The PDK used here is IHP SG13G2 with a modified .lib file: the timing, capacitance and power values were changed, while the .lef, .gds and wire RC files are unchanged. All results below are for the modified .lib, and differ from what the original PDK gives.

`src/rtl/sine_sweep_ctrl.sv`:
```
// Stepped sine-sweep sequencer: settle, capture-window count and req/ack capture handoff per tone; SINE_SWEEP_AMPL_RAMP_EN ramps ampl_word at each tone.
// Outputs registered (1 clk after the causing input); capture/FFT backpressure holds WAIT_ACK until capture_ack.
module sine_sweep_ctrl #(
    parameter int FREQ_W = 24,
    parameter int AMPL_W = 8,
    parameter int CNT_W  = 16,
    parameter int DIV_W  = 8
) (
    input  logic              clk,
    input  logic              reset_n,
    input  logic              start,
    input  logic              abort,
    input  logic [FREQ_W-1:0] freq_start,
    input  logic [FREQ_W-1:0] freq_step,
    input  logic [7:0]        num_steps,
    input  logic [AMPL_W-1:0] ampl_cfg,
    input  logic [CNT_W-1:0]  settle_cycles,
    input  logic [CNT_W-1:0]  capture_len,
    input  logic [DIV_W-1:0]  sample_div,
    input  logic              capture_ack,
    output logic [FREQ_W-1:0] freq_word,
    output logic [AMPL_W-1:0] ampl_word,
    output logic              tone_en,
    output logic              sample_stb,
    output logic              sample_valid,
    output logic              capture_req,
    output logic [7:0]        step_idx,
    output logic              busy,
    output logic              done,
    output logic              aborted
);

    localparam logic [2:0] S_IDLE     = 3'd0;
    localparam logic [2:0] S_SETTLE   = 3'd1;
    localparam logic [2:0] S_CAPTURE  = 3'd2;
    localparam logic [2:0] S_WAIT_ACK = 3'd3;
    localparam logic [2:0] S_NEXT     = 3'd4;
    localparam logic [2:0] S_DONE     = 3'd5;

    logic [2:0]        state_q,       state_d;
    logic [FREQ_W-1:0] freq_word_q,   freq_word_d;
    logic [FREQ_W-1:0] freq_step_q,   freq_step_d;
    logic [7:0]        last_idx_q,    last_idx_d;
    logic [7:0]        step_idx_q,    step_idx_d;
    logic [AMPL_W-1:0] ampl_word_q,   ampl_word_d;
    logic [AMPL_W-1:0] ampl_cfg_q,    ampl_cfg_d;
    logic [CNT_W-1:0]  settle_cfg_q,  settle_cfg_d;
    logic [CNT_W-1:0]  cap_len_q,     cap_len_d;
    logic [CNT_W-1:0]  settle_cnt_q,  settle_cnt_d;
    logic [CNT_W-1:0]  win_cnt_q,     win_cnt_d;
    logic [DIV_W-1:0]  sample_div_q,  sample_div_d;
    logic [DIV_W-1:0]  div_q,         div_d;
    logic              tone_en_q,     tone_en_d;
    logic              capture_req_q, capture_req_d;
    logic              done_q,        done_d;
    logic              aborted_q,     aborted_d;

    logic              stb_w;
    logic              valid_w;
    logic              ampl_ready_w;

    assign stb_w   = tone_en_q && (div_q == sample_div_q);
    assign valid_w = stb_w && (state_q == S_CAPTURE);

`ifdef SINE_SWEEP_AMPL_RAMP_EN
    assign ampl_ready_w = (ampl_word_q == ampl_cfg_q);
`else
    assign ampl_ready_w = 1'b1;
`endif

    always_comb begin
        state_d       = state_q;
        freq_word_d   = freq_word_q;
        freq_step_d   = freq_step_q;
        last_idx_d    = last_idx_q;
        step_idx_d    = step_idx_q;
        ampl_word_d   = ampl_word_q;
        ampl_cfg_d    = ampl_cfg_q;
        settle_cfg_d  = settle_cfg_q;
        cap_len_d     = cap_len_q;
        settle_cnt_d  = settle_cnt_q;
        win_cnt_d     = win_cnt_q;
        sample_div_d  = sample_div_q;
        tone_en_d     = tone_en_q;
        capture_req_d = capture_req_q;
        done_d        = 1'b0;
        aborted_d     = 1'b0;

        // Divider only runs while the tone is on; SETTLE entry forces it back to 0 below.
        if (tone_en_q) begin
            div_d = stb_w ? '0 : div_q + 1'b1;
        end else begin
            div_d = '0;
        end

`ifdef SINE_SWEEP_AMPL_RAMP_EN
        if (stb_w && (ampl_word_q < ampl_cfg_q)) begin
            ampl_word_d = ampl_word_q + 1'b1;
        end
`endif

        case (state_q)
            S_IDLE: begin
                if (start && !abort) begin
                    freq_word_d  = freq_start;
                    freq_step_d  = freq_step;
                    last_idx_d   = (num_steps == 8'd0) ? 8'd0 : num_steps - 8'd1;
                    ampl_cfg_d   = ampl_cfg;
                    settle_cfg_d = settle_cycles;
                    cap_len_d    = capture_len;
                    sample_div_d = sample_div;
`ifdef SINE_SWEEP_AMPL_RAMP_EN
                    ampl_word_d  = '0;
`else
                    ampl_word_d  = ampl_cfg;
`endif
                    tone_en_d    = 1'b1;
                    step_idx_d   = 8'd0;
                    settle_cnt_d = settle_cycles;
                    div_d        = '0;
                    state_d      = S_SETTLE;
                end
            end
            S_SETTLE: begin
                if (settle_cnt_q != '0) begin
                    settle_cnt_d = settle_cnt_q - 1'b1;
                end else if (ampl_ready_w) begin
                    if (cap_len_q == '0) begin
                        capture_req_d = 1'b1;
                        state_d       = S_WAIT_ACK;
                    end else begin
                        win_cnt_d = cap_len_q;
                        state_d   = S_CAPTURE;
                    end
                end
            end
            S_CAPTURE: begin
                if (valid_w) begin
                    win_cnt_d = win_cnt_q - 1'b1;
                    if (win_cnt_q == {{(CNT_W-1){1'b0}}, 1'b1}) begin
                        capture_req_d = 1'b1;
                        state_d       = S_WAIT_ACK;
                    end
                end
            end
            S_WAIT_ACK: begin
                if (capture_ack) begin
                    capture_req_d = 1'b0;
                    state_d       = S_NEXT;
                end
            end
            S_NEXT: begin
                if (step_idx_q == last_idx_q) begin
                    done_d    = 1'b1;
                    tone_en_d = 1'b0;
                    state_d   = S_DONE;
                end else begin
                    freq_word_d  = freq_word_q + freq_step_q;
                    step_idx_d   = step_idx_q + 8'd1;
                    settle_cnt_d = settle_cfg_q;
                    div_d        = '0;
`ifdef SINE_SWEEP_AMPL_RAMP_EN
                    ampl_word_d  = '0;
`endif
                    state_d      = S_SETTLE;
                end
            end
            S_DONE: begin
                state_d = S_IDLE;
            end
            default: begin
                state_d = S_IDLE;
            end
        endcase

        // Abort overrides whatever the active state decided this cycle.
        if (abort && (state_q != S_IDLE)) begin
            state_d       = S_IDLE;
            tone_en_d     = 1'b0;
            capture_req_d = 1'b0;
            done_d        = 1'b0;
            aborted_d     = 1'b1;
        end
    end

    always_ff @(posedge clk) begin
        if (!reset_n) begin
            state_q       <= S_IDLE;
            freq_word_q   <= '0;
            freq_step_q   <= '0;
            last_idx_q    <= '0;
            step_idx_q    <= '0;
            ampl_word_q   <= '0;
            ampl_cfg_q    <= '0;
            settle_cfg_q  <= '0;
            cap_len_q     <= '0;
            settle_cnt_q  <= '0;
            win_cnt_q     <= '0;
            sample_div_q  <= '0;
            div_q         <= '0;
            tone_en_q     <= 1'b0;
            capture_req_q <= 1'b0;
            done_q        <= 1'b0;
            aborted_q     <= 1'b0;
        end else begin
            state_q       <= state_d;
            freq_word_q   <= freq_word_d;
            freq_step_q   <= freq_step_d;
            last_idx_q    <= last_idx_d;
            step_idx_q    <= step_idx_d;
            ampl_word_q   <= ampl_word_d;
            ampl_cfg_q    <= ampl_cfg_d;
            settle_cfg_q  <= settle_cfg_d;
            cap_len_q     <= cap_len_d;
            settle_cnt_q  <= settle_cnt_d;
            win_cnt_q     <= win_cnt_d;
            sample_div_q  <= sample_div_d;
            div_q         <= div_d;
            tone_en_q     <= tone_en_d;
            capture_req_q <= capture_req_d;
            done_q        <= done_d;
            aborted_q     <= aborted_d;
        end
    end

    assign freq_word    = freq_word_q;
    assign ampl_word    = ampl_word_q;
    assign tone_en      = tone_en_q;
    assign sample_stb   = stb_w;
    assign sample_valid = valid_w;
    assign capture_req  = capture_req_q;
    assign step_idx     = step_idx_q;
    assign busy         = (state_q != S_IDLE);
    assign done         = done_q;
    assign aborted      = aborted_q;

endmodule
```
`config.mk`:
```
export PLATFORM = ihp-sg13g2
export DESIGN_NAME = sine_sweep_ctrl
export DESIGN_NICKNAME = d
export VERILOG_FILES = /design/src/rtl/sine_sweep_ctrl.sv
export SDC_FILE = /design/constraint.sdc
export NUM_CORES = 1
export LEC_CHECK = 0
export BUFFER_PORTS_ARGS = -buffer_cell sg13g2_buf_2
export CAP_MARGIN = 5
export CORE_MARGIN = 30
export CORE_UTILIZATION = 52
export DETAILED_ROUTE_END_ITERATION = 16
export LIB_FILES = /design/modified/sg13g2_stdcell_typ_1p20V_25C.lib
export PLACE_DENSITY = 0.76
export SYNTH_ARGS = -nofsm -noshare
export SYNTH_HDL_FRONTEND = slang
export SYNTH_SLANG_ARGS = --single-unit
```
`constraint.sdc`:
```
create_clock -name clk -period 2.7 [get_ports clk]
set_input_delay 0.54 -clock clk [delete_from_list [all_inputs] [get_ports clk]]
set_output_delay 0.54 -clock clk [all_outputs]
set_load 0.01 [all_outputs]
```
`ihp-sg13g2_excerpts/config.mk`:
```
# From ihp-sg13g2/config.mk (excerpt)
# The design's config.mk overrides what is set with ?=.
export DONT_USE_CELLS += \
sg13g2_lgcp_1 \
sg13g2_sighold \
sg13g2_slgcp_1 \
sg13g2_dfrbp_2
export MIN_ROUTING_LAYER    ?= Metal2
export MAX_ROUTING_LAYER    ?= Metal5
```
`ihp-sg13g2_excerpts/tech.lef`:
```
# From ihp-sg13g2/lef/sg13g2_tech.lef (excerpt)
LAYER Metal1
  TYPE ROUTING ;
  DIRECTION HORIZONTAL ;
  PITCH 0.42 ;
  WIDTH 0.16 ;
END Metal1
LAYER Metal2
  TYPE ROUTING ;
  DIRECTION VERTICAL ;
  PITCH 0.48 ;
  WIDTH 0.20 ;
END Metal2
LAYER Metal3
  TYPE ROUTING ;
  DIRECTION HORIZONTAL ;
  PITCH 0.42 ;
  WIDTH 0.20 ;
END Metal3
LAYER Metal4
  TYPE ROUTING ;
  DIRECTION VERTICAL ;
  PITCH 0.48 ;
  WIDTH 0.20 ;
END Metal4
LAYER Metal5
  TYPE ROUTING ;
  DIRECTION HORIZONTAL ;
  PITCH 0.42 ;
  WIDTH 0.20 ;
END Metal5
# From ihp-sg13g2/lef/sg13g2_stdcell.lef (excerpt)
SITE CoreSite
  CLASS CORE ;
  SIZE 0.48 BY 3.78 ;
END CoreSite
```
`ihp-sg13g2_excerpts/setRC.tcl`:
```
# From ihp-sg13g2/setRC.tcl (excerpt)
# kohm/um and pF/um, for estimates until the routed wires are extracted.
set_layer_rc -layer Metal2 -resistance 2.53519E-03 -capacitance 1.69121E-04
set_layer_rc -layer Metal3 -resistance 1.54329E-03 -capacitance 1.82832E-04
set_layer_rc -layer Metal4 -resistance 6.31424E-04 -capacitance 1.66454E-04
set_layer_rc -layer Metal5 -resistance 6.84051E-04 -capacitance 8.57431E-05
set_wire_rc -signal -resistance 2.07259E-03 -capacitance 1.73072E-04
set_wire_rc -clock -resistance 2.48603E-03 -capacitance 1.44812E-04
```
`ihp-sg13g2_excerpts/modified/cells.lib`:
```
/* Modified .lib (not the original IHP SG13G2 values) */
/* An excerpt, not the whole library; the values are the modified ones that the flow read. Cells:
   for some kinds of gate, the type with the most instances after synthesis of the first run. It
   also covers part of the worst setup path after layout of the first run. Delay tables are given
   for some arcs of that path, cut to the rows and columns near its slews and loads. Of an arc's
   conditions, only those that set its delay on the path are kept. Further tables are examples, with
   their first few index points only. Other cells, attributes and tables are omitted. */
/* /design/modified/sg13g2_stdcell_typ_1p20V_25C.lib (modified) */
library (sg13g2_stdcell_typ_1p20V_25C) {
  delay_model : table_lookup;
  capacitive_load_unit (1,pf);
  leakage_power_unit : "1pW";
  time_unit : "1ns";
  voltage_unit : "1V";
  nom_voltage : 1.2;
  power_lut_template (POWER_7x7ds1) {
    variable_1 : input_transition_time;
    variable_2 : total_output_net_capacitance;
  }
  lu_table_template (TIMING_DELAY_7x7ds1) {
    variable_1 : input_net_transition;
    variable_2 : total_output_net_capacitance;
  }
  power_lut_template (passive_POWER_7x1ds1) {
    variable_1 : input_transition_time;
  }
  cell (sg13g2_a21oi_1) {
    area : 9.072;
    cell_leakage_power : 145.386;
    pin (Y) {
      direction : "output";
      function : "!((A1*A2)+B1)";
      internal_power () {
        related_pin : "B1";
        rise_power (POWER_7x7ds1) {
          index_1 ("0.0186, 0.0966");
          index_2 ("0.001, 0.0234");
          values ( \
            "0.00288826, 0.00346453", \
            "0.00281171, 0.00314401" \
          );
        }
      }
    }
    pin (A1) {
      direction : "input";
      capacitance : 0.00340573;
    }
    pin (A2) {
      direction : "input";
      capacitance : 0.00344592;
    }
    pin (B1) {
      direction : "input";
      capacitance : 0.00325247;
    }
  }
  cell (sg13g2_a21oi_2) {
    area : 14.5152;
    pin (Y) {
      direction : "output";
      function : "!((A1*A2)+B1)";
      timing () {
        related_pin : "A2";
        timing_sense : negative_unate;
        timing_type : combinational;
        cell_fall (TIMING_DELAY_7x7ds1) {
          index_1 ("0.0186, 0.0966, 0.174");
          index_2 ("0.001, 0.0468, 0.078");
          values ( \
            "0.0443904, 0.150338, 0.220251", \
            "0.0748835, 0.19109, 0.261557", \
            "0.0944339, 0.226262, 0.299645" \
          );
        }
      }
    }
    pin (A1) {
      direction : "input";
      capacitance : 0.00656874;
    }
    pin (A2) {
      direction : "input";
      capacitance : 0.00687072;
    }
    pin (B1) {
      direction : "input";
      capacitance : 0.00637332;
    }
  }
  cell (sg13g2_a221oi_1) {
    area : 14.5152;
    pin (Y) {
      direction : "output";
      function : "!((A1*A2)+(B1*B2)+C1)";
      timing () {
        related_pin : "A1";
        timing_sense : negative_unate;
        timing_type : combinational;
        when : "(A2 * B1 * !B2 * !C1)";
        cell_rise (TIMING_DELAY_7x7ds1) {
          index_1 ("0.0186, 0.0966, 0.174");
          index_2 ("0.001, 0.0234");
          values ( \
            "0.116401, 0.335012", \
            "0.147299, 0.368202", \
            "0.168744, 0.393221" \
          );
        }
      }
    }
    pin (A1) {
      direction : "input";
      capacitance : 0.0033522;
    }
    pin (A2) {
      direction : "input";
      capacitance : 0.00339279;
    }
    pin (B1) {
      direction : "input";
      capacitance : 0.00330472;
    }
    pin (B2) {
      direction : "input";
      capacitance : 0.00341327;
    }
    pin (C1) {
      direction : "input";
      capacitance : 0.00322717;
    }
  }
  cell (sg13g2_and2_1) {
    area : 9.072;
    cell_leakage_power : 233.937;
    pin (X) {
      direction : "output";
      function : "(A*B)";
      timing () {
        related_pin : "A";
        timing_sense : positive_unate;
        timing_type : combinational;
        cell_rise (TIMING_DELAY_7x7ds1) {
          index_1 ("0.0186, 0.0966, 0.174");
          index_2 ("0.001, 0.0234, 0.039");
          values ( \
            "0.0848608, 0.172905, 0.228845", \
            "0.126064, 0.215354, 0.271196", \
            "0.153102, 0.24345, 0.299581" \
          );
        }
      }
    }
    pin (A) {
      direction : "input";
      capacitance : 0.00355958;
    }
    pin (B) {
      direction : "input";
      capacitance : 0.00355057;
    }
  }
  cell (sg13g2_buf_1) {
    area : 7.2576;
    cell_leakage_power : 143.412;
    pin (X) {
      direction : "output";
      function : "A";
      timing () {
        related_pin : "A";
        timing_sense : positive_unate;
        timing_type : combinational;
        cell_fall (TIMING_DELAY_7x7ds1) {
          index_1 ("0.0966, 0.174");
          index_2 ("0.001, 0.0234");
          values ( \
            "0.0726591, 0.120816", \
            "0.0896079, 0.138944" \
          );
        }
      }
    }
    pin (A) {
      direction : "input";
      capacitance : 0.00321401;
    }
  }
  cell (sg13g2_dfrbpq_1) {
    area : 48.9888;
    cell_leakage_power : 678.986;
    pin (Q) {
      direction : "output";
      function : "IQ";
    }
    pin (CLK) {
      direction : "input";
      capacitance : 0.00274198;
      internal_power () {
        rise_power (passive_POWER_7x1ds1) {
          index_1 ("0.0186, 0.0966");
          values ( \
            "0.0132562, 0.0127926" \
          );
        }
      }
    }
    pin (D) {
      direction : "input";
      capacitance : 0.00140542;
    }
    pin (RESET_B) {
      direction : "input";
      capacitance : 0.00503579;
    }
    ff (IQ,IQN) {
      clear : "RESET_B'";
      clocked_on : "CLK";
      next_state : "D";
    }
  }
  cell (sg13g2_dfrbpq_2) {
    area : 50.8032;
    pin (Q) {
      direction : "output";
      function : "IQ";
      timing () {
        related_pin : "CLK";
        timing_sense : non_unate;
        timing_type : rising_edge;
        cell_rise (TIMING_DELAY_7x7ds1) {
          index_1 ("0.0186, 0.0966");
          index_2 ("0.001, 0.0468");
          values ( \
            "0.252893, 0.36126", \
            "0.309592, 0.417945" \
          );
        }
      }
    }
    pin (CLK) {
      direction : "input";
      capacitance : 0.00275127;
    }
    pin (D) {
      direction : "input";
      capacitance : 0.00140905;
    }
    pin (RESET_B) {
      direction : "input";
      capacitance : 0.00507941;
    }
    ff (IQ,IQN) {
      clear : "RESET_B'";
      clocked_on : "CLK";
      next_state : "D";
    }
  }
  cell (sg13g2_inv_1) {
    area : 5.4432;
    cell_leakage_power : 116.556;
    pin (Y) {
      direction : "output";
      function : "!(A)";
      timing () {
        related_pin : "A";
        timing_sense : negative_unate;
        timing_type : combinational;
        cell_rise (TIMING_DELAY_7x7ds1) {
          index_1 ("0.0186, 0.0966, 0.174");
          index_2 ("0.001, 0.0234, 0.039");
          values ( \
            "0.0308471, 0.127345, 0.192206", \
            "0.0597501, 0.191068, 0.258513", \
            "0.074189, 0.241545, 0.316856" \
          );
        }
      }
    }
    pin (A) {
      direction : "input";
      capacitance : 0.00407178;
    }
  }
  cell (sg13g2_mux2_1) {
    area : 18.144;
    cell_leakage_power : 261.119;
    pin (X) {
      direction : "output";
      function : "(!S*A0)+(S*A1)";
      timing () {
        related_pin : "A0";
        timing_sense : positive_unate;
        timing_type : combinational;
        cell_rise (TIMING_DELAY_7x7ds1) {
          index_1 ("0.0186, 0.0966, 0.174");
          index_2 ("0.001, 0.0234, 0.039");
          values ( \
            "0.0894269, 0.169364, 0.21961", \
            "0.129626, 0.209939, 0.260294", \
            "0.156981, 0.238305, 0.288822" \
          );
        }
      }
    }
    pin (A0) {
      direction : "input";
      capacitance : 0.00333666;
    }
    pin (A1) {
      direction : "input";
      capacitance : 0.00346153;
    }
    pin (S) {
      direction : "input";
      capacitance : 0.00606037;
    }
  }
  cell (sg13g2_nand2_1) {
    area : 7.2576;
    cell_leakage_power : 89.3702;
    pin (Y) {
      direction : "output";
      function : "!(A*B)";
      internal_power () {
        related_pin : "B";
        rise_power (POWER_7x7ds1) {
          index_1 ("0.0186, 0.0966");
          index_2 ("0.001, 0.0234, 0.039");
          values ( \
            "0.00283886, 0.00305358, 0.00301766", \
            "0.00261685, 0.00285547, 0.00286303" \
          );
        }
      }
    }
    pin (A) {
      direction : "input";
      capacitance : 0.00303023;
    }
    pin (B) {
      direction : "input";
      capacitance : 0.00312703;
    }
  }
  cell (sg13g2_nand4_1) {
    area : 10.8864;
    pin (Y) {
      direction : "output";
      function : "!(A*B*C*D)";
      timing () {
        related_pin : "A";
        timing_sense : negative_unate;
        timing_type : combinational;
        cell_fall (TIMING_DELAY_7x7ds1) {
          index_1 ("0.0966, 0.174, 0.3294, 0.6408");
          index_2 ("0.001, 0.0234");
          values ( \
            "0.118263, 0.382691", \
            "0.144418, 0.429898", \
            "0.181852, 0.51521", \
            "0.236697, 0.65088" \
          );
        }
      }
    }
    pin (A) {
      direction : "input";
      capacitance : 0.00301458;
    }
    pin (B) {
      direction : "input";
      capacitance : 0.00316086;
    }
    pin (C) {
      direction : "input";
      capacitance : 0.00318052;
    }
    pin (D) {
      direction : "input";
      capacitance : 0.00314931;
    }
  }
  cell (sg13g2_nor2_1) {
    area : 7.2576;
    cell_leakage_power : 91.2159;
    pin (Y) {
      direction : "output";
      function : "!(A+B)";
    }
    pin (A) {
      direction : "input";
      capacitance : 0.00389207;
    }
    pin (B) {
      direction : "input";
      capacitance : 0.0037364;
    }
  }
  cell (sg13g2_nor4_2) {
    area : 21.7728;
    pin (Y) {
      direction : "output";
      function : "!(A+B+C+D)";
      timing () {
        related_pin : "D";
        timing_sense : negative_unate;
        timing_type : combinational;
        cell_rise (TIMING_DELAY_7x7ds1) {
          index_1 ("0.0186, 0.0966, 0.174");
          index_2 ("0.001, 0.0468, 0.078");
          values ( \
            "0.0709831, 0.387502, 0.598073", \
            "0.0986524, 0.416705, 0.62809", \
            "0.119027, 0.447833, 0.659012" \
          );
        }
      }
    }
    pin (A) {
      direction : "input";
      capacitance : 0.00737137;
    }
    pin (B) {
      direction : "input";
      capacitance : 0.00731796;
    }
    pin (C) {
      direction : "input";
      capacitance : 0.00726024;
    }
    pin (D) {
      direction : "input";
      capacitance : 0.00708348;
    }
  }
  cell (sg13g2_o21ai_1) {
    area : 9.072;
    cell_leakage_power : 217.821;
    pin (Y) {
      direction : "output";
      function : "!((A1+A2)*B1)";
      timing () {
        related_pin : "A1";
        timing_sense : negative_unate;
        timing_type : combinational;
        cell_fall (TIMING_DELAY_7x7ds1) {
          index_1 ("0.0966, 0.174, 0.3294");
          index_2 ("0.001, 0.0234");
          values ( \
            "0.100301, 0.24188", \
            "0.123144, 0.282628", \
            "0.152714, 0.348732" \
          );
        }
      }
    }
    pin (A1) {
      direction : "input";
      capacitance : 0.00451788;
    }
    pin (A2) {
      direction : "input";
      capacitance : 0.0044764;
    }
    pin (B1) {
      direction : "input";
      capacitance : 0.0043009;
    }
  }
  cell (sg13g2_or2_1) {
    area : 9.072;
    cell_leakage_power : 257.365;
    pin (X) {
      direction : "output";
      function : "(A+B)";
      timing () {
        related_pin : "A";
        timing_sense : positive_unate;
        timing_type : combinational;
        cell_rise (TIMING_DELAY_7x7ds1) {
          index_1 ("0.0186, 0.0966");
          index_2 ("0.001, 0.0234, 0.039");
          values ( \
            "0.047348, 0.102766, 0.13925", \
            "0.0785655, 0.134424, 0.170952" \
          );
        }
      }
    }
    pin (A) {
      direction : "input";
      capacitance : 0.00244406;
    }
    pin (B) {
      direction : "input";
      capacitance : 0.00227415;
    }
  }
  cell (sg13g2_tiehi) {
    area : 7.2576;
    cell_leakage_power : 73.1633;
    pin (L_HI) {
      direction : "output";
      function : "1";
    }
  }
  cell (sg13g2_xor2_1) {
    area : 14.5152;
    cell_leakage_power : 336.367;
    pin (X) {
      direction : "output";
      function : "(A^B)";
      timing () {
        related_pin : "A";
        timing_sense : non_unate;
        timing_type : combinational;
        cell_rise (TIMING_DELAY_7x7ds1) {
          index_1 ("0.0186, 0.0966, 0.174");
          index_2 ("0.001, 0.0234, 0.039");
          values ( \
            "0.0728205, 0.236427, 0.348481", \
            "0.108301, 0.277471, 0.389889", \
            "0.130014, 0.312021, 0.425381" \
          );
        }
      }
    }
    pin (A) {
      direction : "input";
      capacitance : 0.00626234;
    }
    pin (B) {
      direction : "input";
      capacitance : 0.00559781;
    }
  }
}
```
The following results are with the modified .lib, not the original.
The excerpt's cells in the synthesized netlist of the first run
{"cell_type": "nand2_1", "count": 230, "area_um2": 1669.2}
{"cell_type": "dfrbpq_1", "count": 159, "area_um2": 7789.2}
{"cell_type": "a21oi_1", "count": 130, "area_um2": 1179.4}
{"cell_type": "nor2_1", "count": 110, "area_um2": 798.3}
{"cell_type": "o21ai_1", "count": 95, "area_um2": 861.8}
{"cell_type": "buf_1", "count": 67, "area_um2": 486.3}
{"cell_type": "xor2_1", "count": 33, "area_um2": 479.0}
{"cell_type": "inv_1", "count": 30, "area_um2": 163.3}
{"cell_type": "a221oi_1", "count": 22, "area_um2": 319.3}
{"cell_type": "and2_1", "count": 22, "area_um2": 199.6}
{"cell_type": "or2_1", "count": 17, "area_um2": 154.2}
{"cell_type": "nand4_1", "count": 14, "area_um2": 152.4}
{"cell_type": "mux2_1", "count": 9, "area_um2": 163.3}
{"cell_type": "nor4_2", "count": 4, "area_um2": 87.1}
{"cell_type": "a21oi_2", "count": 3, "area_um2": 43.5}
{"cell_type": "tiehi", "count": 1, "area_um2": 7.3}
{"cell_type": "other types (18)", "count": 222, "area_um2": 2409.8}
{"cell_type": "total", "count": 1168, "area_um2": 16963.1}

Worst setup path after layout of the first run, arc by arc
With extracted wires. A load is pins plus wire; the timer also models wire resistance, so a delay can differ from the table's value at that load.
{"block": "layout_launch", "path_type": "register to register", "launch_clk_at_ns": 0.3530}
{"cell_type": "dfrbpq_2", "arc": "CLK to Q", "edge_in_out": "rise to rise", "input_wire_delay_ns": 0.0000, "in_slew_ns": 0.0212, "fanout": 4, "load_pF": 0.0183, "arc_delay_ns": 0.2956, "out_arrival_ns": 0.6485}
{"cell_type": "a22oi_1", "arc": "B1 to Y", "edge_in_out": "rise to fall", "input_wire_delay_ns": 0.0002, "in_slew_ns": 0.0749, "fanout": 2, "load_pF": 0.0123, "arc_delay_ns": 0.1189, "out_arrival_ns": 0.7676}
{"cell_type": "o21ai_1", "arc": "A1 to Y", "edge_in_out": "fall to rise", "input_wire_delay_ns": 0.0002, "in_slew_ns": 0.1043, "fanout": 1, "load_pF": 0.0076, "arc_delay_ns": 0.1981, "out_arrival_ns": 0.9659}
{"cell_type": "buf_2", "arc": "A to X", "edge_in_out": "rise to rise", "input_wire_delay_ns": 0.0001, "in_slew_ns": 0.1535, "fanout": 2, "load_pF": 0.0145, "arc_delay_ns": 0.1126, "out_arrival_ns": 1.0787}
{"cell_type": "a21oi_2", "arc": "A2 to Y", "edge_in_out": "rise to fall", "input_wire_delay_ns": 0.0002, "in_slew_ns": 0.0379, "fanout": 2, "load_pF": 0.0100, "arc_delay_ns": 0.0732, "out_arrival_ns": 1.1520}
{"cell_type": "a221oi_1", "arc": "A1 to Y", "edge_in_out": "fall to rise", "input_wire_delay_ns": 0.0001, "in_slew_ns": 0.0614, "fanout": 1, "load_pF": 0.0077, "arc_delay_ns": 0.1993, "out_arrival_ns": 1.3514}
{"cell_type": "buf_2", "arc": "A to X", "edge_in_out": "rise to rise", "input_wire_delay_ns": 0.0001, "in_slew_ns": 0.1776, "fanout": 6, "load_pF": 0.0378, "arc_delay_ns": 0.1498, "out_arrival_ns": 1.5013}
{"cell_type": "a221oi_1", "arc": "A2 to Y", "edge_in_out": "rise to fall", "input_wire_delay_ns": 0.0010, "in_slew_ns": 0.0754, "fanout": 1, "load_pF": 0.0088, "arc_delay_ns": 0.1256, "out_arrival_ns": 1.6279}
{"cell_type": "nor4_2", "arc": "D to Y", "edge_in_out": "fall to rise", "input_wire_delay_ns": 0.0001, "in_slew_ns": 0.1069, "fanout": 2, "load_pF": 0.0085, "arc_delay_ns": 0.1538, "out_arrival_ns": 1.7818}
{"cell_type": "a221oi_1", "arc": "A1 to Y", "edge_in_out": "rise to fall", "input_wire_delay_ns": 0.0001, "in_slew_ns": 0.1583, "fanout": 2, "load_pF": 0.0103, "arc_delay_ns": 0.1696, "out_arrival_ns": 1.9515}
{"cell_type": "buf_1", "arc": "A to X", "edge_in_out": "fall to fall", "input_wire_delay_ns": 0.0001, "in_slew_ns": 0.1339, "fanout": 2, "load_pF": 0.0106, "arc_delay_ns": 0.1016, "out_arrival_ns": 2.0532}
{"cell_type": "a21oi_1", "arc": "A2 to Y", "edge_in_out": "fall to rise", "input_wire_delay_ns": 0.0000, "in_slew_ns": 0.0375, "fanout": 2, "load_pF": 0.0127, "arc_delay_ns": 0.1426, "out_arrival_ns": 2.1958}
{"cell_type": "o21ai_1", "arc": "A1 to Y", "edge_in_out": "rise to fall", "input_wire_delay_ns": 0.0002, "in_slew_ns": 0.1451, "fanout": 2, "load_pF": 0.0086, "arc_delay_ns": 0.1661, "out_arrival_ns": 2.3621}
{"cell_type": "buf_1", "arc": "A to X", "edge_in_out": "fall to fall", "input_wire_delay_ns": 0.0001, "in_slew_ns": 0.1211, "fanout": 1, "load_pF": 0.0058, "arc_delay_ns": 0.0883, "out_arrival_ns": 2.4505}
{"cell_type": "a221oi_1", "arc": "B1 to Y", "edge_in_out": "fall to rise", "input_wire_delay_ns": 0.0001, "in_slew_ns": 0.0259, "fanout": 2, "load_pF": 0.0089, "arc_delay_ns": 0.1838, "out_arrival_ns": 2.6344}
{"cell_type": "nand4_1", "arc": "A to Y", "edge_in_out": "rise to fall", "input_wire_delay_ns": 0.0001, "in_slew_ns": 0.1896, "fanout": 1, "load_pF": 0.0041, "arc_delay_ns": 0.1886, "out_arrival_ns": 2.8231}
{"cell_type": "nand4_1", "arc": "B to Y", "edge_in_out": "fall to rise", "input_wire_delay_ns": 0.0000, "in_slew_ns": 0.1514, "fanout": 1, "load_pF": 0.0027, "arc_delay_ns": 0.1112, "out_arrival_ns": 2.9343}
{"block": "layout_path_end", "t_arrival_ns": 2.9343, "required_ns": 2.8501, "slack_ns": -0.0842}

The following results are with the modified .lib, not the original.
==> summary.md, run 1 <==
| Metric | Value |
|---|---|
| Clock latency at the later pin of the worst-skew pair | 0.36 ns |
| Critical Path Fanout Max | 6 |
| Count of unique library cells instantiated by Yosys | 34 |
| Worst path arrival time | 2.93 ns |
| Number of detailed-routing iterations run before antenna repair | 5 |
| Final worst path period share | 1.031 |
| Net switching share of the total power | 0.1768 |
| Buffers added on ports | 155 |
| Leading cell type by number of instances after synthesis | nand2_1 |
| Number of warning messages in the yosys log | 1 |
| Capturing element of the worst setup path | freq_word[21] |
| HPWL Detailed | about 31,000 um |
| Final design instance area without fill | approximately 0.022 mm2 |
| Total core area | between 0.03 and 0.04 mm2 |
| Synthesized-area fraction occupied by ao, oa, aoi and oai cells | 0.1836 |
| Die Span X | ~240 um |
| Area post-placement | 0.02015 mm2 |
| Post-placement worst setup slack | -0.05950 ns |
| Dominant combinational cell family by area after synthesis | simple AND/OR/NAND/NOR gates |
| Filler Cell Count | 1,645 |
| Type of element launching the critical path | flip-flop |
| Post-route DRC violation count | 0 |
| Basic-gate share of the synthesized area counting and, or, nand and nor cells | 0.2563 |
| Most frequently used flop master after synthesis | dfrbpq_1 |
| Final Core Density | 0.6870 |
| Final count of pins violating max slew | 0 |
| Final net count | about 1,700 |
| Worst slew pin tran | between 0.5 and 0.6 ns |
| Die footprint | just under 0.06 mm2 |
| Clk pwr share | 0.402 |
| Failing checks | max-fanout violations, negative setup slack |
| Mean instance size in the synthesized netlist | 14.52 um2 |
| Die outline height | 240.6 um |
| Total via count after detailed routing | 9,402 |
| Worst voltage drop across the vdd grid | 0.009480 V |
| Final RePlAce weighted congestion | around 0.54 |
| TritonCTS clock tree | built |
| Worst hold margin | 0.3910 ns |
| Wire length after detailed routing | 40,070 um |
| Final hold violation count | 0 |
| Register-to-Register Path Depth | 16 |
| P_sw | roughly 1.4 mW |
| Top cell type's share of synthesized area | 0.4592 |
| Cells traversed along the worst timing path | a22oi_1 -> o21ai_1 -> buf_2 -> a21oi_2 -> a221oi_1 -> buf_2 -> a221oi_1 -> nor4_2 -> a221oi_1 -> buf_1 -> a21oi_1 -> o21ai_1 -> buf_1 -> a221oi_1 -> nand4_1 -> nand4_1 |
| Num CTS Buffers | 49 |
| Deepest level of the CTS H-tree | 5 |
| Launch point of the worst path | freq_step_q[1] |
| Cell type with the largest total area after synthesis | dfrbpq_1 |
| Well-Tap Cells | 0 |
| Sequential-to-total area share from yosys stat | 0.4592 |
| Kind of cell adding the most delay to the critical path | compound AO/OA/AOI/OAI gates |
| Result of the run | finished, violations left |
| First-pass GRT wire length | 60,600 um |
| Number of antenna violations at the first check in global routing | 0 |
| Maximum number of pins on one net before global-route repair | 17 |
| Effective utilization at floorplan | 0.5305 |
| Total overflow reported by the global router | 0 |
| R2R Path Start | freq_step_q[1] |
| Sort of element at the end of the critical path | flip-flop |
| Critical Path Max Stage Delay | ~0.30 ns |
| Setup slack of the most critical reg-to-reg path | -0.08 ns |
| Leakage power | 948.6 nW |
| Synthesis-stage register bit count | 159 |
| Cell area after synthesis | 0.01696 mm2 |
| Final worst clock skew | 0.004825 ns |
| Critical Path Slowest Stage Cell | dfrbpq_2 |
| Category of the most critical setup path | flip-flop to flip-flop |
| Routed via count divided by cell count | 5.750 |
| Leading cell types by total area after synthesis | dfrbpq_1, nand2_1, a21oi_1 |
| Crit-path most repeated cell | a221oi_1 |
| Worst path buffer plus inverter count | 4 |
| Slew margin rel. | 0.7733 |
| Worst Hold Class | primary input to flip-flop |
| Ratio of total power to cell area | roughly 370 mW/mm2 |
| Wirelength per Cell | between 20 and 25 um |
| Most numerous cell types in the synthesized netlist | nand2_1, dfrbpq_1, a21oi_1, nor2_1, o21ai_1 |
| RSZ-0062 raised after global routing | yes |
| Xor and xnor fraction of the mapped netlist area | 0.05049 |
| First-iteration detailed-routing DRC count | around 520 |
| Total GRT Usage | 0.08883 |
| Cell count after synthesis | 1,168 |
| Portion of netlist area occupied by mux cells | 0.009627 |
| # setup viols final | 4 |
| Max Clk Rate | ~360 MHz |
| Row cnt | 47 |
| Shortest period the worst path allows | 2.784 ns |
| Max-cap violations | 0 |
| Internal power of the cells | 6.742 mW |
| Master cell of the clock root buffer | buf_8 |
| R2r endpoint | freq_word[21] |
| Post-route worst setup slack | -0.08418 ns |
| Top-Level Pins | 156 |
| Vias in the first global route | 9,135 |
| Number of clock sinks seen by CTS | 159 |
| Number of max-fanout violations in the final report | 1 |
| Total number of cells along the worst setup path | 16 |
| Antenna viol nets, final | 0 |
| Inserted Diodes | 0 |
| Bufs on Longest Clock Path | 3 |
| Relative area change from synthesis to final layout | 29.51% |
| Register share of total power | 0.501 |
| Portion of total power attributed to combinational logic | 0.097 |
| Share of post-route cells with drive strength above 1 | 0.1621 |
| Clock transition time at the flip-flop clock pins of the worst setup and hold paths | 0.02 ns |
| Worst path required time | 2.85 ns |
final cells by class:
cell class,instances,area (um2),area share
tie cells,159,1154,0.05252
inverters,30,165.1,0.007515
multi-input cells,907,8564,0.3898
flip-flops and latches,159,7818,0.3559
clock buffers,52,1526,0.06945
repair buffers,328,2743,0.1249
logic make-up (layout without fill, tap and decap cells):
| kind of cell | after synthesis | count (layout) |
|---|---|---|
| compound gates | 312 | 312 |
| other cells | 1 | 159 |
| flops | 159 | 159 |
| simple gates | 527 | 527 |
| xor+xnor | 59 | 59 |
| mux | 9 | 9 |
| buf+inv | 101 | 410 |
through the flow:
stage | TNS [ns] | power [mW] | std cells
6_report | -0.1930 | 8.192 | 1635
5_1_grt | -1.392 | 8.412 | 1635
4_1_cts | 0 | 8.175 | 1612
3_5_place_dp | -0.09803 | 4.878 | 1558
3_3_place_gp | -0.01555 | 4.858 | 1558
2_1_floorplan | -0.007585 | 4.585 | 1326
cell usage in the layout (no fill, tap or decap), drive strengths merged:
cell    instances
and3            4
o21ai          95
nor4           18
nand3          28
or2            17
buf           380
nor2b          14
nor3           34
xor2           33
a21o           20
nand4          14
and2           22
nor2          111
dfrbpq        159
mux2            9
a22oi          42
nand2b         20
xnor2          26
a21oi         133
and4            1
nand2         231
tiehi         159
inv            30
or3             4
or4             2
nand3b          7
a221oi         22
registers in the layout, indices dropped and copies added (netlist names), 3 cells and up:
name / count
step_idx: 8
win_cnt_q: 16
cap_len_q: 16
last_idx_q: 8
freq_step_q: 24
settle_cnt_q: 16
sample_div_q: 8
state_q: 3
ampl_word: 8
div_q: 8
freq_word: 24
settle_cfg_q: 16
worst reg2reg max path: cells and delay by family, from the launching register on:
kind | cells | stage delay [ns]
buf+inv | 4 | 0.45
compound gates | 9 | 1.38
flops | 1 | 0.30
simple gates | 3 | 0.45
repair_timing:
item / in CTS / in global routing
resized for setup: 1 / 34
setup buffers: 2 / 25
setup endpoints to repair: 4 / 36
hold buffers: 0 / 0
pin swaps: 2 / 36
how the worst min path moves through the flow:
stage | to | depth (start not counted) | startpoint
global route | cap_len_q[5] | 3 | capture_len[5]
CTS | sample_div_q[3] | 3 | sample_div[3]
detailed placement | capture_req | 2 | capture_req
floorplan | settle_cfg_q[0] | 2 | settle_cfg_q[0]
finish | freq_step_q[3] | 3 | freq_step[3]
global placement | capture_req | 2 | capture_req
power groups by stage:
stage                     registers, mW  clock network [mW]  logic (mW)
after floorplan                    4.12                   0       0.469
after global placement             4.12                   0       0.739
after detailed placement           4.12                   0       0.754
after CTS                          4.10                3.32       0.761
after global routing               4.11                3.43       0.871
final                              4.10                3.29       0.795
routing by layer:
metal	wire, um	up-vias	part of all wire	global-route usage
Metal1	-	4933	-	-
Metal2	22060	4212	0.55	0.2337
Metal3	16440	250	0.41	0.1308
Metal4	1565	7	0.039	0.002171
Metal5	17	-	0.00042	0
Note: power is estimated with default switching activity, not from simulation.
==> run 2: changes to the inputs <==
--- a/config.mk
+++ b/config.mk
@@ -7,8 +7,10 @@
 export LEC_CHECK = 0
 export BUFFER_PORTS_ARGS = -buffer_cell sg13g2_buf_2
 export CAP_MARGIN = 5
+export CELL_PAD_IN_SITES_DETAIL_PLACEMENT = 1
+export CELL_PAD_IN_SITES_GLOBAL_PLACEMENT = 2
 export CORE_MARGIN = 30
-export CORE_UTILIZATION = 52
+export CORE_UTILIZATION = 33
 export DETAILED_ROUTE_END_ITERATION = 16
 export LIB_FILES = /design/modified/sg13g2_stdcell_typ_1p20V_25C.lib
 export PLACE_DENSITY = 0.76
The following results are with the modified .lib, not the original.
==> run 2 against run 1 <==
Effect of this change:
- the flow still finishes with violations (max-fanout violations, negative setup slack)
- largest power group unchanged
- global-route usage decreased by 1.7 points
- critical path type unchanged
- critical path depth unchanged
- sequential power about the same
- hold slack got worse by 0.00098 ns
==> summary.md, run 2 (same netlist as run 1, synthesis figures left out) <==
| Metric | Value |
|---|---|
| Result of the run | finished, violations left |
| Failing checks | max-fanout violations, negative setup slack |
| Setup slack of the most critical reg-to-reg path | -0.05 ns (+0.03 ns) |
| Number of cells after detailed placement | 1,571 (+0.83%) |
| Die footprint | 0.08222 mm2 (+42%) |
| Row cnt | 59 (+26%) |
| Well-Tap Cells | 0 (unchanged) |
| HPWL Detailed | 36,170 um (+16%) |
| Max Clk Rate | 363.2 MHz (+1.1%) |
| Ratio of total power to cell area | 373.0 mW/mm2 (about the same) |
| Shortest period the worst path allows | 2.753 ns (-0.03075 ns) |
| Critical Path Fanout Max | 4 (-2) |
| TritonCTS clock tree | built |
| Total via count after detailed routing | 9,209 (-2.1%) |
| Number of max-fanout violations in the final report | 1 (unchanged) |
| Wirelength per Cell | 27.47 um (+12%) |
| Master cell of the clock root buffer | buf_8 |
| Clock latency at the later pin of the worst-skew pair | 0.36 ns (about the same) |
| Max-cap violations | 0 (unchanged) |
| Effective utilization at floorplan | 0.3365 (-0.1940) |
| Final hold violation count | 0 (unchanged) |
| Worst path required time | 2.84 ns (about the same) |
| # setup viols final | 2 (-2) |
| Final count of pins violating max slew | 0 (unchanged) |
| Die Span X | 286.7 um (+19%) |
| Final worst path period share | 1.020 (-0.01139) |
| Final design instance area without fill | 0.02221 mm2 (+1.1%) |
| Worst slew pin tran | 0.5652 ns (-0.003362 ns) |
| Post-route DRC violation count | 0 (unchanged) |
| Number of antenna violations at the first check in global routing | 0 (unchanged) |
| Final Core Density | 0.4406 (-0.2465) |
| Share of post-route cells with drive strength above 1 | 0.1647 (+0.002584) |
| First-iteration detailed-routing DRC count | 343 (-34%) |
| Filler Cell Count | 3,655 (+120%) |
| Worst voltage drop across the vdd grid | 0.005804 V (-39%) |
| Category of the most critical setup path | flip-flop to flip-flop |
| First-pass GRT wire length | 68,980 um (+14%) |
| Deepest level of the CTS H-tree | 5 (unchanged) |
| Slew margin rel. | 0.7746 (+0.001341) |
| Top-Level Pins | 156 (unchanged) |
| Antenna viol nets, final | 0 (unchanged) |
| Leading cell type in the layout, fill and taps excluded | nand2_1 |
| Sort of element at the end of the critical path | flip-flop |
| Area post-placement | 0.02020 mm2 (+0.27%) |
| Number of clock sinks seen by CTS | 159 (unchanged) |
| Maximum number of pins on one net before global-route repair | 17 (unchanged) |
| Relative area change from synthesis to final layout | 30.94% |
| Post-placement worst setup slack | -0.1095 ns (-0.05000 ns) |
| Total overflow reported by the global router | 0 (unchanged) |
| Bufs on Longest Clock Path | 3 (unchanged) |
| Routed via count divided by cell count | 5.534 (-3.8%) |
| Die outline height | 286.7 um (+19%) |
| Total GRT Usage | 0.07197 (-0.01686) |
| RSZ-0062 raised after global routing | yes |
| Buffers added on ports | 155 (unchanged) |
| Total core area | 0.05042 mm2 (+58%) |
| Num CTS Buffers | 49 (unchanged) |
| Most used cells in the layout excluding fill and tap cells | nand2_1, buf_2, buf_1, tiehi, dfrbpq_1 |
| Count of non-filler cells in the finished layout | 1,664 (+1.8%) |
| Wire length after detailed routing | 45,710 um (+14%) |
| Final RePlAce weighted congestion | 0.5142 (-4.5%) |
| Final net count | 1,772 (+1.7%) |
| Final worst clock skew | 0.006313 ns (+0.001488 ns) |
| Inserted Diodes | 0 (unchanged) |
| Post-route worst setup slack | -0.05343 ns (+0.03075 ns) |
| Clock transition time at the flip-flop clock pins of the worst setup and hold paths | 0.02 ns (about the same) |
| Type of element launching the critical path | flip-flop |
| Worst path arrival time | 2.90 ns (-0.03 ns) |
| Number of detailed-routing iterations run before antenna repair | 4 (-1) |
| Vias in the first global route | 9,895 (+8.3%) |
| Leakage power | 2178 nW (+130%) |
| Setup tns final | -0.07215 ns (+0.1208 ns) |
| Worst Hold Class | primary input to flip-flop |
==> run 2: stage by stage <==
stage | total power [mW] | hold WS, ns
finish | 8.286 | 0.3901
global route | 8.537 | 0.3620
CTS | 8.267 | 0.3562
detailed placement | 4.906 | 0.4397
global placement | 4.894 | 0.4298
floorplan | 4.585 | 0.4148
==> run 2: path summary, 6_finish.rpt <==
path / start / end / cells past startpoint
setup / recovery: freq_step_q[1] / freq_word[21] / 16
setup reg to reg: freq_step_q[1] / freq_word[21] / 16
hold / removal: freq_step[20] / freq_step_q[20] / 3
hold reg to reg: settle_cfg_q[13] / settle_cfg_q[13] / 2
==> run 2: area by class of cell <==
| cell class | count | area (um2) | share of cell area |
|---|---|---|---|
| multi-input cells | 907 | 8568 | 0.3857 |
| flip-flops and latches | 159 | 7809 | 0.3515 |
| repair buffers | 357 | 2992 | 0.1347 |
| clock buffers | 52 | 1526 | 0.06869 |
| tie cells | 159 | 1154 | 0.05195 |
| inverters | 30 | 165.1 | 0.007433 |
==> run 2: critical path, stage by stage, from the launching register on <==
cell,delay [ns]
dfrbpq_2,0.29
a22oi_1,0.11
o21ai_1,0.17
buf_2,0.10
buf_2,0.08
a21oi_2,0.06
a221oi_1,0.12
buf_2,0.12
a221oi_1,0.11
nor4_2,0.19
a221oi_1,0.18
o21ai_1,0.22
o21ai_1,0.19
buf_1,0.09
a221oi_1,0.21
a21o_1,0.18
nand4_1,0.12
==> run 2: power breakdown <==
group	switching (mW)	internal (mW)	total, mW
clock network	0.979	2.36	3.34
logic	0.457	0.386	0.843
registers	0.0789	4.02	4.10
total	1.51	6.77	8.29
==> run 2: per-layer routing <==
layer   vias to the layer above  wire (um)  GRT usage
Metal2                     4152      25810     0.1811
Metal4                        0        323  0.0002614
Metal3                       75      19580     0.1133
Metal5                        -          0          0
Metal1                     4982          -          -
==> run 2: repair_timing <==
| item | 4_1_cts | 5_1_grt |
|---|---|---|
| setup buffers | 11 | 36 |
| hold buffers | 0 | 0 |
| pin swaps | 18 | 57 |
| endpoints found under the setup margin | 6 | 44 |
| gates resized for setup | 5 | 42 |
| hold endpoints to repair | 0 | 0 |
| gates cloned | 0 | 0 |
==> run 3: changes to the inputs <==
--- a/config.mk
+++ b/config.mk
@@ -12,8 +12,11 @@
 export CORE_MARGIN = 30
 export CORE_UTILIZATION = 33
 export DETAILED_ROUTE_END_ITERATION = 16
+export GPL_TIMING_DRIVEN = 0
+export HOLD_SLACK_MARGIN = 0.1
 export LIB_FILES = /design/modified/sg13g2_stdcell_typ_1p20V_25C.lib
 export PLACE_DENSITY = 0.76
+export SETUP_SLACK_MARGIN = 0.05
 export SYNTH_ARGS = -nofsm -noshare
 export SYNTH_HDL_FRONTEND = slang
 export SYNTH_SLANG_ARGS = --single-unit
The following results are with the modified .lib, not the original.
==> run 3 against run 2 <==
Effect of this change:
- the flow still finishes with violations (max-fanout violations, negative setup slack)
- clock skew is essentially flat
- core utilization grew 2.4 points
- count of clock-buffer cells in the layout grew 2
- cell area grew 5.4%
- routed wire length grew 20%
- via count grew 9.9%
- register-to-register slack lost 0.19 ns
- sequential power is essentially flat
- final cell count grew 5.7%
- combinational power grew 26%
- total power grew 3.2%
- global-route usage grew 1.4 points
- critical path type unchanged
- critical endpoint is now freq_word[23]
==> summary.md, run 3 (same netlist as run 1, synthesis figures left out) <==
| Metric | Value |
|---|---|
| Final worst path period share | 1.089 (+0.06956) |
| Total via count after detailed routing | 10,120 (+9.9%) |
| Die Span X | 286.7 um (unchanged) |
| Wirelength per Cell | 31.09 um (+13%) |
| Count of hold-fix buffers inserted at cts | 0 (unchanged) |
| Worst Hold Class | primary input to flip-flop |
| Count of non-filler cells in the finished layout | 1,759 (+5.7%) |
| Relative area change from synthesis to final layout | 37.97% |
| First-iteration detailed-routing DRC count | 496 (+45%) |
| Routed via count divided by cell count | 5.753 (+3.9%) |
| Total core area | 0.05042 mm2 (unchanged) |
| Leakage power | 2092 nW (-3.9%) |
| Final RePlAce weighted congestion | 0.5171 (+0.56%) |
| R2R Path Start | freq_word[1] |
| Top-Level Pins | 156 (unchanged) |
| Row cnt | 59 (unchanged) |
| Effective utilization at floorplan | 0.3365 (unchanged) |
| Number of antenna violations at the first check in global routing | 0 (unchanged) |
| Buffers added on ports | 154 (-0.65%) |
| Die footprint | 0.08222 mm2 (unchanged) |
| Most used cells in the layout excluding fill and tap cells | buf_1, nand2_1, buf_2, tiehi, dfrbpq_1 |
| Worst hold path endpoint | freq_step_q[10] |
| Num CTS Buffers | 49 (unchanged) |
| Final net count | 1,865 (+5.2%) |
| HPWL Detailed | 40,020 um (+11%) |
| Number of max-fanout violations in the final report | 1 (unchanged) |
| Metal2 Routed Length | 29,150 um (+13%) |
| Sort of element at the end of the critical path | flip-flop |
| Post-route worst setup slack | -0.2412 ns (-0.1878 ns) |
| Max Clk Rate | 340.0 MHz (-6.4%) |
| Number of cells after detailed placement | 1,542 (-1.8%) |
| # setup viols final | 6 (+4) |
| R2r endpoint | freq_word[23] |
| Clock transition time at the flip-flop clock pins of the worst setup and hold paths | 0.03 ns (about the same) |
| Worst hold stages | 3 (unchanged) |
| Metal3 WL | 23,410 um (+20%) |
| Master cell of the clock root buffer | buf_8 |
| Failing checks | max-fanout violations, negative setup slack |
| Number of clock sinks seen by CTS | 159 (unchanged) |
| Final worst clock skew | 0.006443 ns (+0.0001298 ns) |
| Area post-placement | 0.01998 mm2 (-1.1%) |
| Wire length after detailed routing | 54,680 um (+20%) |
| Max-cap violations | 0 (unchanged) |
| Worst slew pin tran | 0.4569 ns (-0.1083 ns) |
| Bufs on Longest Clock Path | 3 (unchanged) |
| Worst path arrival time | 3.10 ns (+0.20 ns) |
| Worst path required time | 2.86 ns (+0.02 ns) |
| Vias in the first global route | 10,570 (+6.9%) |
| Final count of pins violating max slew | 0 (unchanged) |
| Register-to-Register Path Depth | 20 (+4) |
| Critical Path Slowest Stage Cell | dfrbpq_2 |
| Well-Tap Cells | 0 (unchanged) |
| First-pass GRT wire length | 79,440 um (+15%) |
| Result of the run | finished, violations left |
| Inserted Diodes | 0 (unchanged) |
| Ratio of total power to cell area | 365.2 mW/mm2 (-2.1%) |
| Clock latency at the later pin of the worst-skew pair | 0.36 ns (about the same) |
| Crit-path most repeated cell | buf_2 |
| Maximum number of pins on one net before global-route repair | 17 (unchanged) |
| Post-route DRC violation count | 0 (unchanged) |
| Leading cell type in the layout, fill and taps excluded | buf_1 |
| Share of post-route cells with drive strength above 1 | 0.1887 (+0.02408) |
| RSZ-0062 raised after global routing | yes |
| Die outline height | 286.7 um (unchanged) |
| Total GRT Usage | 0.08574 (+0.01377) |
| Slew margin rel. | 0.8178 (+0.04320) |
| Setup tns final | -1.099 ns (-1.026 ns) |
| Metal4 WL | 2072 um (+540%) |
| Type of element launching the critical path | flip-flop |
| Category of the most critical setup path | flip-flop to flip-flop |
| Shortest period the worst path allows | 2.941 ns (+0.1878 ns) |
| Deepest level of the CTS H-tree | 5 (unchanged) |
| Worst voltage drop across the vdd grid | 0.01205 V (+110%) |
| TritonCTS clock tree | built |
| Setup slack of the most critical reg-to-reg path | -0.24 ns (-0.19 ns) |
| Critical Path Max Stage Delay | 0.31 ns (+0.02 ns) |
| Cells traversed along the worst timing path | a22oi_1 -> buf_1 -> o21ai_1 -> buf_2 -> buf_2 -> a21oi_2 -> a221oi_1 -> buf_2 -> buf_2 -> nor4_2 -> buf_2 -> or4_1 -> o21ai_1 -> buf_1 -> a221oi_1 -> buf_2 -> o21ai_1 -> nand3_1 -> a21oi_1 -> nor4_2 |
| Final hold violation count | 0 (unchanged) |
| Number of detailed-routing iterations run before antenna repair | 6 (+2) |
| Critical Path Fanout Max | 4 (unchanged) |
| Final design instance area without fill | 0.02341 mm2 (+5.4%) |
| Total overflow reported by the global router | 0 (unchanged) |
| Filler Cell Count | 3,669 (+0.38%) |
| Antenna viol nets, final | 0 (unchanged) |
| Hold Startpoint | freq_step[10] |
## run 3: per-stage QoR
| stage | setup WS, ns | hold slack (ns) | util | total power [mW] |
|---|---|---|---|---|
| 2_1_floorplan | 0.001149 | 0.4148 | - | 4.585 |
| 3_3_place_gp | -0.6412 | 0.4300 | 0.3873 | 4.853 |
| 3_5_place_dp | -0.9184 | 0.4329 | 0.3962 | 4.902 |
| 4_1_cts | -0.07312 | 0.3480 | 0.4542 | 8.461 |
| 5_1_grt | -0.4075 | 0.3507 | 0.4642 | 8.797 |
| 6_report | -0.2412 | 0.3876 | 0.4642 | 8.549 |
## run 3: cell type report
cell class,count,area [um2],share of cell area
Inverter,30,166.9,0.007132
Buffer,70,631.4,0.02698
Timing Repair Buffer,380,3398,0.1452
Multi-Input combinational cell,907,8686,0.3711
Clock buffer,54,1540,0.06581
Sequential cell,159,7829,0.3345
Tie cell,159,1154,0.04930
## run 3: timing repair
action | 4_1_cts | 5_1_grt
pin swaps | 44 | 76
gates resized for setup | 53 | 64
setup endpoints to repair | 63 | 63
setup buffers | 165 | 45
## run 3: worst max-delay path, delay by kind of cell, from the launching register on
family	cells	cell delay, ns
AO/OA/AOI/OAI	8	1.11
buffers and inverters	8	0.80
AND/OR/NAND/NOR	4	0.52
flip-flops	1	0.31
## run 3: report_power, final
part / switching (mW) / internal [mW] / total [mW]
combinational: 0.546 / 0.518 / 1.06
sequential: 0.0867 / 4.03 / 4.11
clock: 0.998 / 2.37 / 3.37
## run 3: worst max path at each step
stage                        to  cells after the start            start  slack (ns)
6_report          freq_word[23]                     20     freq_word[1]       -0.24
5_1_grt           freq_word[21]                     21     freq_word[1]       -0.41
4_1_cts           freq_word[21]                     15     freq_word[1]       -0.07
3_5_place_dp   settle_cnt_q[14]                     15  settle_cnt_q[0]       -0.92
3_3_place_gp   settle_cnt_q[14]                     13  settle_cnt_q[0]       -0.64
2_1_floorplan     freq_word[21]                     13     freq_word[1]       0.001
## run 3: metal layers
metal	vias to the layer above	GRT usage	part of all wire
Metal5	-	0	0.00080
Metal4	9	0.002248	0.038
Metal3	254	0.1327	0.43
Metal2	4667	0.2167	0.53
Metal1	5189	-	-
